===== config.mk =====
export PLATFORM = ihp-sg13g2
export DESIGN_NAME = priority_encoder8x3_sync
export DESIGN_NICKNAME = d
export VERILOG_FILES = /design/src/rtl/enc_pkg.sv /design/src/rtl/prio_pick.sv /design/src/rtl/priority_encoder8x3_sync.sv
export SDC_FILE = /design/constraint.sdc
export NUM_CORES = 1
export LEC_CHECK = 0
export BUFFER_PORTS_ARGS = -buffer_cell sg13g2_buf_4
export CELL_PAD_IN_SITES_DETAIL_PLACEMENT = 1
export CELL_PAD_IN_SITES_GLOBAL_PLACEMENT = 1
export CORE_MARGIN = 25
export CORE_UTILIZATION = 38
export DETAILED_ROUTE_END_ITERATION = 10
export HOLD_SLACK_MARGIN = 0.15
export PLACE_DENSITY = 0.82
export SLEW_MARGIN = 10
export SYNTH_ARGS = -nofsm -noshare
export SYNTH_HDL_FRONTEND = slang
export SYNTH_SLANG_ARGS = --single-unit

===== constraint.sdc =====
create_clock -name clk -period 1.44 [get_ports clk]
set_clock_uncertainty 0.15 [all_clocks]
set_input_delay 0.072 -clock clk [delete_from_list [all_inputs] [get_ports clk]]
set_output_delay 0.072 -clock clk [all_outputs]
set_load 0.005 [all_outputs]

===== src/rtl/enc_pkg.sv =====
// Shared types and helpers for the registered 8-to-3 priority encoder.
// Holds default geometry, FSM state type and the index-to-onehot helper.
package enc_pkg;

  localparam int ENC_N = 8;
  localparam int ENC_W = $clog2(ENC_N);

  typedef enum logic {
    IDLE  = 1'b0,
    VALID = 1'b1
  } enc_state_t;

  function automatic logic [ENC_N-1:0] onehot(
    input logic [ENC_W-1:0] idx
  );
    onehot      = '0;
    onehot[idx] = 1'b1;
  endfunction

endpackage


===== src/rtl/prio_pick.sv =====
// Combinational pending-vector picker: upward scan from base with wrap.
// Fixed build (ENC_ROUND_ROBIN_EN undefined) mirrors the vector so index N-1 wins.
module prio_pick
  import enc_pkg::*;
#(
  parameter int N = ENC_N,
  parameter int W = $clog2(N)
) (
  input  logic [N-1:0] vec_i,
  input  logic [W-1:0] base_i,
  output logic [W-1:0] idx_o,
  output logic         any_o
);

  logic [N-1:0] scan;
  logic [W-1:0] pos;
  int unsigned  j;

  // Present the vector in scan order (mirrored for fixed priority)
  always_comb begin
    scan = '0;
`ifdef ENC_ROUND_ROBIN_EN
    scan = vec_i;
`else
    for (int i = 0; i < N; i++) begin
      scan[i] = vec_i[N-1-i];
    end
`endif
  end

  // First set bit at or above base, wrapping past the top
  always_comb begin
    pos   = '0;
    any_o = 1'b0;
    j     = 0;
    for (int k = 0; k < N; k++) begin
      j = (int'(base_i) + k) % N;
      if (!any_o && scan[j]) begin
        pos   = W'(j);
        any_o = 1'b1;
      end
    end
  end

  // Undo the mirror so the index refers to the original bit
  always_comb begin
`ifdef ENC_ROUND_ROBIN_EN
    idx_o = pos;
`else
    idx_o = W'(N-1) - pos;
`endif
  end

endmodule


===== src/rtl/priority_encoder8x3_sync.sv =====
// Registered 8-to-3 priority encoder: edge capture, pending set, valid/ready out.
// Define ENC_ROUND_ROBIN_EN for rotating priority from the last accepted index.
module priority_encoder8x3_sync
  import enc_pkg::*;
#(
  parameter int N = ENC_N,
  parameter int W = $clog2(N)
) (
  input  logic         clk,
  input  logic         rst_n,
  input  logic         E,
  input  logic [N-1:0] req,
  input  logic         ready,
  input  logic         ovf_clr,
  output logic [W-1:0] Y,
  output logic         V,
  output logic [N-1:0] pending_o,
  output logic         ovf
);

  logic [N-1:0] req_q;
  logic [N-1:0] pend_q, pend_d;
  logic [W-1:0] y_q, y_d;
  logic         v_q, v_d;
  logic         ovf_q, ovf_d;
  enc_state_t   state_q, state_d;

  logic [N-1:0] new_ev;
  logic [N-1:0] clr;
  logic [N-1:0] rem;
  logic         acc;
  logic [W-1:0] pk_base;
  logic [W-1:0] pk_idx;
  logic         pk_any;

`ifdef ENC_ROUND_ROBIN_EN
  logic [W-1:0] base_q, base_d;
`endif

  // Edge detect, acceptance and pending/overflow next state
  always_comb begin
    new_ev = req & ~req_q & {N{E}};
    acc    = v_q & ready;
    clr    = acc ? onehot(y_q) : '0;
    rem    = pend_q & ~clr;
    pend_d = rem | new_ev;
    ovf_d  = ovf_q;
    if (|(new_ev & pend_q & ~clr)) begin
      ovf_d = 1'b1;
    end else if (ovf_clr) begin
      ovf_d = 1'b0;
    end
  end

  // Scan base: the index after the one being accepted now
`ifdef ENC_ROUND_ROBIN_EN
  always_comb begin
    base_d  = acc ? y_q + W'(1) : base_q;
    pk_base = base_d;
  end
`else
  assign pk_base = '0;
`endif

  prio_pick #(
    .N (N),
    .W (W)
  ) u_pick (
    .vec_i  (rem),
    .base_i (pk_base),
    .idx_o  (pk_idx),
    .any_o  (pk_any)
  );

  // Presentation FSM: hold Y while stalled, reload on every accept
  always_comb begin
    state_d = state_q;
    y_d     = y_q;
    v_d     = v_q;
    unique case (state_q)
      IDLE: begin
        if (|pend_q) begin
          y_d     = pk_idx;
          v_d     = 1'b1;
          state_d = VALID;
        end
      end
      VALID: begin
        if (acc) begin
          if (pk_any) begin
            y_d = pk_idx;
          end else begin
            v_d     = 1'b0;
            state_d = IDLE;
          end
        end
      end
      default: begin
        state_d = IDLE;
        v_d     = 1'b0;
      end
    endcase
  end

  // State registers with synchronous active-low reset
  always_ff @(posedge clk) begin
    if (!rst_n) begin
      req_q   <= '0;
      pend_q  <= '0;
      y_q     <= '0;
      v_q     <= 1'b0;
      ovf_q   <= 1'b0;
      state_q <= IDLE;
    end else begin
      req_q   <= req;
      pend_q  <= pend_d;
      y_q     <= y_d;
      v_q     <= v_d;
      ovf_q   <= ovf_d;
      state_q <= state_d;
    end
  end

`ifdef ENC_ROUND_ROBIN_EN
  // Round-robin base moves only when an index is accepted
  always_ff @(posedge clk) begin
    if (!rst_n) begin
      base_q <= '0;
    end else begin
      base_q <= base_d;
    end
  end
`endif

  assign Y         = y_q;
  assign V         = v_q;
  assign pending_o = pend_q;
  assign ovf       = ovf_q;

endmodule

==> run metrics, run 1 <==
status=complete, but fails checks; failing checks=setup timing; final setup fails=6; worst-margin pin slew=roughly 200 ps; Worst-path clk slew=around 50 ps; CTS tree=done; # DRC=0; Fin. Hold Viols=0; register area share after synthesis=0.517; Root Buffer=buf_4; Leak Pwr=approximately 130 nW; first-pass GRT wire length=a little under 9000 µm; crit start category=flip-flop; DRT Pass-1 Iters=4; Die Footprint=about 0.015 mm²; RSZ-0062 raised after global routing=yes; cell mode on critical path=o21ai_1; Synth Register Bits=22; crit path cell chain=nand3b_1, o21ai_1, and3_1, nand4_1, buf_2, o21ai_1, a21oi_1; fraction of layout cells with a size suffix above 1=0.182; Chip Width=124 µm; dominant cells by area after synthesis=dfrbpq_1 52%, a21oi_1 5.7%, nand2_1 5.2%; largest net degree at the start of global routing=8; Yosys top cell by area=dfrbpq_1; Sink Count=22; Final Cell Area=around 0.0032 mm²; GRT overflow=0; core box area=between 0.005 and 0.006 mm²; routed length per placed instance=~25 µm; Cell variety after synth=24; fill count=between 300 and 400; drt initial violations=around 110; ANT nets after route=0; P per Cell Area=between 400 and 500 mW/mm²; fmax=between 0.6 and 0.7 GHz; Worst VDD drop=6400 µV; TAP cells=0; # diodes=0; most common cell in the netlist=dfrbpq_1; Final period util=1.10; CP Data Arrival Time=around 1500 ps; ys flop type=dfrbpq_1; dpl ws=-52.7 ps; H-tree depth=2; normalized max-slew margin=0.920; Worst-Skew Late Latency=roughly 190 ps; sum of buffers and inverters on the critical path=1; I/O Buffers=25; Yosys warnings=1; GPL Wtd Cong=about 0.52; layout net count=238; Initial Utilization=0.395; # rows=19; Hold/Removal Path Class=flip-flop to flip-flop; Total GRT Usage=0.0514; fin. max-slew vios=0; Vias/cell=about 5.6; setup TNS=-516 ps; I/O pin count=26; placed insts=roughly 190; vias in the first global route=1266; Post-Route WL=roughly 5700 µm; cell family with most CP delay=simple AND/OR/NAND/NOR gates; Area after DPL=roughly 0.0027 mm²; CTS Buf Count=5; max-fanout violation count=0; largest stage delay on the critical path=around 210 ps; crit path time final=1590 ps; crit-path max FO=6; critical path class=flip-flop to flip-flop; Post-Syn Area per Cell=15.9 µm²; clock buffer depth=2; Max-Cap Viols=0; final worst slack=-145 ps; antenna violations before repair=0; Non-Filler Instances=225; Critical Path RT=between 1000 and 1500 ps; CP max-delay cell=dfrbpq_2; final core utilization=0.605; via count=~1300; Syn Std Cell Area=about 0.0021 mm²; Yosys top cell area share=0.517; Mapped Cells=between 100 and 150; top post-synthesis cells by count=22 x dfrbpq_1, 15 x nand2_1, 13 x a21oi_1, 11 x and2_1, 11 x o21ai_1; die height=124 µm; Area Growth Syn to Fin=53.1%; Worst setup EP type=flip-flop; Post-DP HPWL=roughly 4000 µm
## power by group
part           internal, mW  switching, mW
combinational         0.160          0.137
sequential            0.886         0.0327
clock                 0.132          0.147
## cells in the final DEF, fill, tap and decap left out
cell	netlist	final
a21oi_2	1	1
dfrbpq_1	22	19
nand2b_2	1	1
nor2_1	4	3
nand3b_1	5	5
nand4_1	8	8
a21o_1	1	1
nor2_2	0	1
dfrbpq_2	0	3
nand2_2	0	1
tiehi	1	22
nand3_1	2	2
nand2b_1	8	8
mux2_1	1	1
a221oi_1	1	1
o21ai_1	11	11
and2_1	11	11
buf_1	3	19
nor2b_1	7	7
nand2_1	15	14
and3_1	1	1
a21oi_1	13	13
inv_1	6	8
dlygate4sd3_1	0	21
buf_4	0	30
or4_1	1	1
nor4_1	2	2
buf_2	0	4
or2_1	3	3
a22oi_1	3	3
## metrics by stage
step           hold slack (ps)  total power, mW
4_1_cts                    172             1.48
5_1_grt                    198             1.56
2_1_floorplan             8.54             1.04
3_5_place_dp              78.4             1.16
3_3_place_gp              76.2             1.15
6_report                   185             1.50
## sequential cells by signal, summed over array words and instances, names as in the netlist
register   flops
ovf            1
pending_o      8
req_q          8
Y              3
V              1
state_q        1
## layout make-up
class	count	area, µm²	area share
clock buffer	5	72.6	0.0228
clock inverter	2	10.9	0.00341
inverter	6	32.7	0.0102
multi-input combinational	99	951	0.298
sequential	22	1080	0.340
tie	22	160	0.0501
timing repair buffer	69	880	0.276
## path summary, 6_finish.rpt
| check | from | to | slack, ps | cells past startpoint |
|---|---|---|---|---|
| worst max-delay path | Y[1]$_SDFFE_PN0P_ | V$_SDFFE_PN0P_ | -150 | 7 |
| worst min-delay path | req_q[5]$_SDFF_PN0_ | pending_o[5]$_SDFF_PN0_ | 190 | 2 |
| worst max register to register | Y[1]$_SDFFE_PN0P_ | V$_SDFFE_PN0P_ | -150 | 7 |
| worst min register to register | req_q[5]$_SDFF_PN0_ | pending_o[5]$_SDFF_PN0_ | 190 | 2 |
## per-layer routing
layer	global-route usage	routed length (µm)
Metal5	0	27
Metal3	0.0661	2010
Metal4	0.00536	331
Metal2	0.144	3350
## worst min-delay path: stages, from the launching register on
cell      delay, ps
dfrbpq_1        170
nand3b_1         80
a21oi_1          60
## timing repair
item	4_1_cts	5_1_grt
setup buffers	4	5
endpoints found under the hold margin	22	0
pin swaps	5	11
gates resized for setup	5	4
hold buffers	21	0
endpoints found under the setup margin	3	7
## kinds of logic (layout without fill, tap and decap cells)
logic type	count (synthesis)	in the layout	synth area share
muxes	1	1	0.00871
and+or+nand+nor	68	68	0.304
DFF	22	22	0.517
other	1	22	0.00348
AOI/OAI and AO/OA	30	30	0.140
buffers and inverters	9	82	0.0261
No activity file was read; power rests on OpenSTA's default activity.
==> inputs of run 2 (changes only) <==
--- a/config.mk
+++ b/config.mk
@@ -11,8 +11,10 @@
 export CORE_MARGIN = 25
 export CORE_UTILIZATION = 38
 export DETAILED_ROUTE_END_ITERATION = 10
+export GPL_TIMING_DRIVEN = 0
 export HOLD_SLACK_MARGIN = 0.15
 export PLACE_DENSITY = 0.82
+export RECOVER_POWER = 25
 export SLEW_MARGIN = 10
 export SYNTH_ARGS = -nofsm -noshare
 export SYNTH_HDL_FRONTEND = slang
==> constraint.sdc (replaced) <==
create_clock -name clk -period 1.44 [get_ports clk]
set_clock_uncertainty 0.15 [all_clocks]
set_input_delay 0.072 -clock clk [delete_from_list [all_inputs] [get_ports clk]]
set_output_delay 0.072 -clock clk [all_outputs]
set_load 0.05 [all_outputs]
==> run metrics, run 2 (synthesis gave the netlist of run 1 again) <==
Area Growth Syn to Fin=42.8%; Hold/Removal Path Class=input port to flip-flop; Worst setup EP type=flip-flop; status=complete, but fails checks; crit-path max FO=6 (unchanged); Worst Hold Endpoint=pending_o[7]$_SDFF_PN0_; Hold Path Depth=5 (+3); core box area=0.00527 mm² (unchanged); P per Cell Area=511 mW/mm² (+8.9%); vias in the first global route=1232 (-2.7%); fmax=0.677 GHz (+7.3%); Die Footprint=0.0154 mm² (unchanged); largest net degree at the start of global routing=9 (+1); placed insts=179 (-4.8%); Non-Filler Instances=211 (-6.2%); Post-DP HPWL=3940 µm (-2.3%); crit path cell chain=nor2b_1, nand4_1, nand2_2, nand4_1, buf_2, a21oi_2, mux2_1; worst r2r src=Y[1]$_SDFFE_PN0P_; R2R Path End=Y[1]$_SDFFE_PN0P_; crit start category=flip-flop; Max-Cap Viols=0 (unchanged); Critical Path RT=1370 ps (about the same); drt initial violations=131 (+18%); Worst-Skew Late Latency=190 ps (about the same); Fin. Hold Viols=0 (unchanged); worst-margin pin slew=246 ps (+45.0 ps); failing checks=setup timing; I/O pin count=26 (unchanged); Worst-path clk slew=50 ps (about the same); antenna violations before repair=0 (unchanged); CP Data Arrival Time=1410 ps (-100 ps); Worst VDD drop=8100 µV (+26%); cell mode on critical path=nand4_1; Post-Route WL=5530 µm (-3.2%); Area after DPL=0.00261 mm² (-2.4%); final setup fails=3 (-3); RSZ-0062 raised after global routing=yes; # rows=19 (unchanged); layout net count=224 (-5.9%); setup slack, reg-to-reg=-40 ps (+110 ps); Final Cell Area=0.00297 mm² (-6.8%); I/O Buffers=24 (-4.0%); CTS Buf Count=5 (unchanged); WHS=177 ps (-8.23 ps); GRT overflow=0 (unchanged); via count=1190 (-5.3%); Hold Path Origin=ready; H-tree depth=2 (unchanged); fin. max-slew vios=0 (unchanged); max-fanout violation count=0 (unchanged); most frequent cells in the layout=23 x buf_4, 22 x tiehi, 18 x buf_1, 18 x dfrbpq_1; TAP cells=0 (unchanged); Sink Count=22 (unchanged); Final period util=1.03 (-0.0745); clock buffer depth=2 (unchanged); # DRC=0 (unchanged); GPL Wtd Cong=0.497 (-4.7%); routed length per placed instance=26.2 µm (+3.2%); CP max-delay cell=nand4_1; CTS tree=done; Chip Width=124 µm (unchanged); Root Buffer=buf_4; normalized max-slew margin=0.902 (-0.0179); ANT nets after route=0 (unchanged); critical path class=flip-flop to flip-flop; fraction of layout cells with a size suffix above 1=0.180 (-0.00213); crit path time final=1480 ps (-107 ps); Vias/cell=5.64 (+1.0%); Leak Pwr=138 nW (+5.9%); Initial Utilization=0.395 (unchanged); Total GRT Usage=0.0516 (+0.000260); first-pass GRT wire length=8670 µm (-2.3%); largest stage delay on the critical path=240 ps (+30 ps); Register-to-Register Path Depth=7 (unchanged); die height=124 µm (unchanged); # diodes=0 (unchanged); commonest non-fill, non-tap cell in the layout=buf_4; DRT Pass-1 Iters=4 (unchanged); final worst slack=-38.1 ps (+107 ps)
run 2: changes by cell type in the layout (fill, tap and decap cells not counted), sizes merged:
cell and delta:
buf -6, dlygate4sd3 -8
run 2: worst max path at each step:
stage / from / endpoint / slack, ps / cells after the start
final: Y[1]$_SDFFE_PN0P_ / Y[1]$_SDFFE_PN0P_ / -40 / 7
after global routing: Y[1]$_SDFFE_PN0P_ / Y[0]$_SDFFE_PN0P_ / -110 / 7
after CTS: Y[0]$_SDFFE_PN0P_ / Y[1]$_SDFFE_PN0P_ / 0.6 / 7
after detailed placement: V$_SDFFE_PN0P_ / Y[1]$_SDFFE_PN0P_ / -200 / 6
after global placement: V$_SDFFE_PN0P_ / Y[1]$_SDFFE_PN0P_ / -140 / 6
after floorplan: Y[1]$_SDFFE_PN0P_ / Y[1]$_SDFFE_PN0P_ / -10 / 6
run 2: worst max-delay path: cells and delay by family, from the launching register on:
family	cells	cell delay, ps
AO/OA/AOI/OAI	1	100
flip-flops	1	210
multiplexers	1	180
AND/OR/NAND/NOR	4	620
buffers and inverters	1	110
run 2: layout make-up:
class,count,area (µm²)
plain buffers,3,21.8
clock buffers,5,72.6
clock inverters,2,10.9
fillers,377,2300
inverters,6,32.7
multi-input cells,99,954
flip-flops and latches,22,1090
tie cells,22,160
repair buffers,52,637
run 2: metrics by stage:
stage | setup WS (ps) | util | power [mW] | setup TNS (ps)
after floorplan | -13.2 | - | 1.10 | -13.2
after global placement | -141 | 0.491 | 1.20 | -278
after detailed placement | -201 | 0.495 | 1.21 | -517
after CTS | 0.565 | 0.567 | 1.53 | 0
after global routing | -109 | 0.564 | 1.59 | -420
final | -38.1 | 0.564 | 1.52 | -72.3
run 2: timing repair:
item / in CTS / in global routing
hold buffers: 13 / 0
hold endpoints to repair: 21 / 0
setup buffers: 10 / 2
setup endpoints to repair: 5 / 7
gates resized for setup: 2 / 6
pin swaps: 9 / 6
cloned: 0 / 0
run 2: per-layer routing:
| metal | wire [µm] | track usage |
|---|---|---|
| Metal5 | 0 | 0 |
| Metal2 | 3350 | 0.151 |
| Metal3 | 1920 | 0.0629 |
| Metal4 | 264 | 0.00417 |
run 2: where the power goes:
group	internal, mW	switching (mW)
clock network	0.132	0.143
registers	0.888	0.0329
logic	0.137	0.186
total	1.16	0.362
==> inputs of run 3 (changes only) <==
--- a/config.mk
+++ b/config.mk
@@ -5,6 +5,7 @@
 export SDC_FILE = /design/constraint.sdc
 export NUM_CORES = 1
 export LEC_CHECK = 0
+export ABC_AREA = 1
 export BUFFER_PORTS_ARGS = -buffer_cell sg13g2_buf_4
 export CELL_PAD_IN_SITES_DETAIL_PLACEMENT = 1
 export CELL_PAD_IN_SITES_GLOBAL_PLACEMENT = 1
==> run metrics, run 3 <==
# diodes=0 (unchanged); Design Power=1.47 mW (-3.1%); Cell variety after synth=21 (-13%); Area Growth Syn to Fin=44.8%; H-tree depth=2 (unchanged); Register-to-Register Path Depth=11 (+4); top post-synthesis cells by count=26 x nand2_1, 22 x dfrbpq_1, 21 x inv_1, 16 x a21oi_1, 16 x nor2_1; core box area=0.00531 mm² (+0.65%); clock buffer depth=2 (unchanged); worst r2r src=Y[1]$_SDFFE_PN0P_; fin. max-slew vios=0 (unchanged); ANT nets after route=0 (unchanged); Final period util=0.953 (-0.0733); Leak Pwr=138 nW (about the same); I/O pin count=26 (unchanged); vias in the first global route=1198 (-2.8%); most common cell in the netlist=nand2_1; Vias/cell=4.86 (-14%); largest net degree at the start of global routing=9 (unchanged); Die Footprint=0.0155 mm² (+0.68%); Yosys top cell by area=dfrbpq_1; register area share after synthesis=0.512 (-0.00582); Metal3 WL=1780 µm (-7.0%); Root Buffer=buf_4; die height=124 µm (+0.34%); ys flop type=dfrbpq_1; Worst-Skew Late Latency=190 ps (about the same); worst-margin pin slew=229 ps (-16.8 ps); crit-path max FO=8 (+2); most frequent cells in the layout=25 x nand2_1, 23 x inv_1, 22 x tiehi, 22 x buf_4, 21 x dlygate4sd3_1; R2R Path End=Y[1]$_SDFFE_PN0P_; drt initial violations=66 (-50%); combinational fraction of design power=0.199 (-0.014); Clk network pwr share=0.187 (+0.006); Chip Width=124 µm (+0.34%); fill count=371 (-1.6%); Critical Path RT=1370 ps (about the same); antenna violations before repair=0 (unchanged); Reg power frac=0.614 (+0.008); fraction of layout cells with a size suffix above 1=0.192 (+0.0119); crit start category=input port; Hold/Removal Path Class=input port to flip-flop; Worst VDD drop=3090 µV (-62%); Initial Utilization=0.397 (+0.00188); # DRC=0 (unchanged); # rows=19 (unchanged); final setup fails=0 (-3); routed length per placed instance=22.4 µm (-15%); Post-Route WL=5010 µm (-9.4%); Yosys top cell area share=0.512 (-0.00582); P per Cell Area=483 mW/mm² (-5.5%); GPL Wtd Cong=0.490 (-1.4%); fmax=0.729 GHz (+7.7%); setup slack, reg-to-reg=80 ps (+120 ps); DRT Pass-1 Iters=4 (unchanged); GRT overflow=0 (unchanged); TAP cells=0 (unchanged); Post-DP HPWL=3800 µm (-3.5%); WHS=156 ps (-20.8 ps); Net Sw Power=0.335 mW (-7.3%); Post-Syn Area per Cell=14.7 µm² (-7.4%); normalized max-slew margin=0.909 (+0.00669); DRT Metal2 WL=3020 µm (-9.7%); Worst setup EP type=flip-flop; Mapped Cells=143 (+9.2%); critical path class=input port to flip-flop; placed insts=191 (+6.7%); Synth Register Bits=22 (unchanged); I/O Buffers=25 (+4.2%); layout net count=237 (+5.8%); max-fanout violation count=0 (unchanged); Worst-path clk slew=40 ps (about the same); first-pass GRT wire length=7900 µm (-8.9%); CP Data Arrival Time=1300 ps (-110 ps); Non-Filler Instances=224 (+6.2%); Hold Path Depth=6 (+1); dominant cells by area after synthesis=dfrbpq_1 51%, nand2_1 9.0%, a21oi_1 6.9%; crit path time final=1370 ps (-106 ps); Sink Count=22 (unchanged); CTS tree=done; Fin. Hold Viols=0 (unchanged); Hold Path Origin=ready; Pint=1.14 mW (-1.7%); Max-Cap Viols=0 (unchanged); Syn Std Cell Area=0.00211 mm² (+1.1%); sw frac=0.228 (-0.0105); Worst Hold Endpoint=pending_o[4]$_SDFF_PN0_; commonest non-fill, non-tap cell in the layout=nand2_1; Total GRT Usage=0.0466 (-0.00500); via count=1089 (-8.5%); routed wl Metal4=202 µm (-23%); CTS Buf Count=5 (unchanged); Yosys warnings=1 (unchanged); status=complete, no violations
[run 3: worst max-delay path by stage]
stage                            from             endpoint  slack, ps  depth (start not counted)
CTS                    V$_SDFFE_PN0P_    Y[1]$_SDFFE_PN0P_         60                         11
global route        Y[1]$_SDFFE_PN0P_    Y[1]$_SDFFE_PN0P_        -50                         11
floorplan              V$_SDFFE_PN0P_    Y[1]$_SDFFE_PN0P_         60                         11
detailed placement     V$_SDFFE_PN0P_    Y[1]$_SDFFE_PN0P_         50                         11
global placement       V$_SDFFE_PN0P_    Y[1]$_SDFFE_PN0P_        110                         11
finish                          rst_n  req_q[7]$_SDFF_PN0_         70                          7
[run 3: cell type report]
cell class,count,area [µm²],share of cell area
Clock buffer,5,72.6,0.0238
Sequential cell,22,1080,0.355
Clock inverter,2,10.9,0.00357
Tie cell,22,160,0.0523
Multi-Input combinational cell,97,880,0.289
Buffer,2,30.8,0.0101
Inverter,21,114,0.0375
Timing Repair Buffer,53,699,0.229
[run 3: kinds of logic after synthesis]
group	count (synthesis)	share of synthesized area
buffers and inverters	23	0.0689
flip-flops	22	0.512
AO/OA/AOI/OAI	17	0.0732
AND/OR/NAND/NOR	80	0.343
other	1	0.00345
[run 3: layer usage]
layer / share of wire / vias to the layer above / global-route usage
Metal1: - / 606 / -
Metal2: 0.60 / 464 / 0.134
Metal3: 0.36 / 19 / 0.0593
Metal4: 0.040 / 0 / 0.00297
Metal5: 0 / - / 0
[run 3: power groups by stage]
stage | combinational, mW | clock, mW | sequential [mW]
final | 0.293 | 0.275 | 0.904
after global routing | 0.323 | 0.310 | 0.907
after CTS | 0.299 | 0.280 | 0.902
after detailed placement | 0.262 | 0 | 0.912
after global placement | 0.252 | 0 | 0.909
after floorplan | 0.114 | 0 | 0.959
[run 3: worst max-delay path: stages]
cell	delay, ps
dlygate4sd3_1	350
buf_4	100
buf_8	70
buf_1	160
nand2_1	110
dlygate4sd3_1	410
inv_1	40
[run 3: through the flow]
stage	util	TNS [ps]	worst slack (ps)	area, µm²
after global routing	0.575	-109	-48.0	3050
after CTS	0.577	0	55.7	3060
after detailed placement	0.497	0	49.1	2640
after global placement	0.494	0	109	2620
after floorplan	-	0	61.2	2260
final	0.575	0	67.4	3050
[run 3: what timing repair did]
action | CTS | global route
resized for setup | 0 | 4
hold buffers | 21 | 0
endpoints found under the setup margin | 0 | 3
endpoints found under the hold margin | 22 | 0
setup buffers | 0 | 5
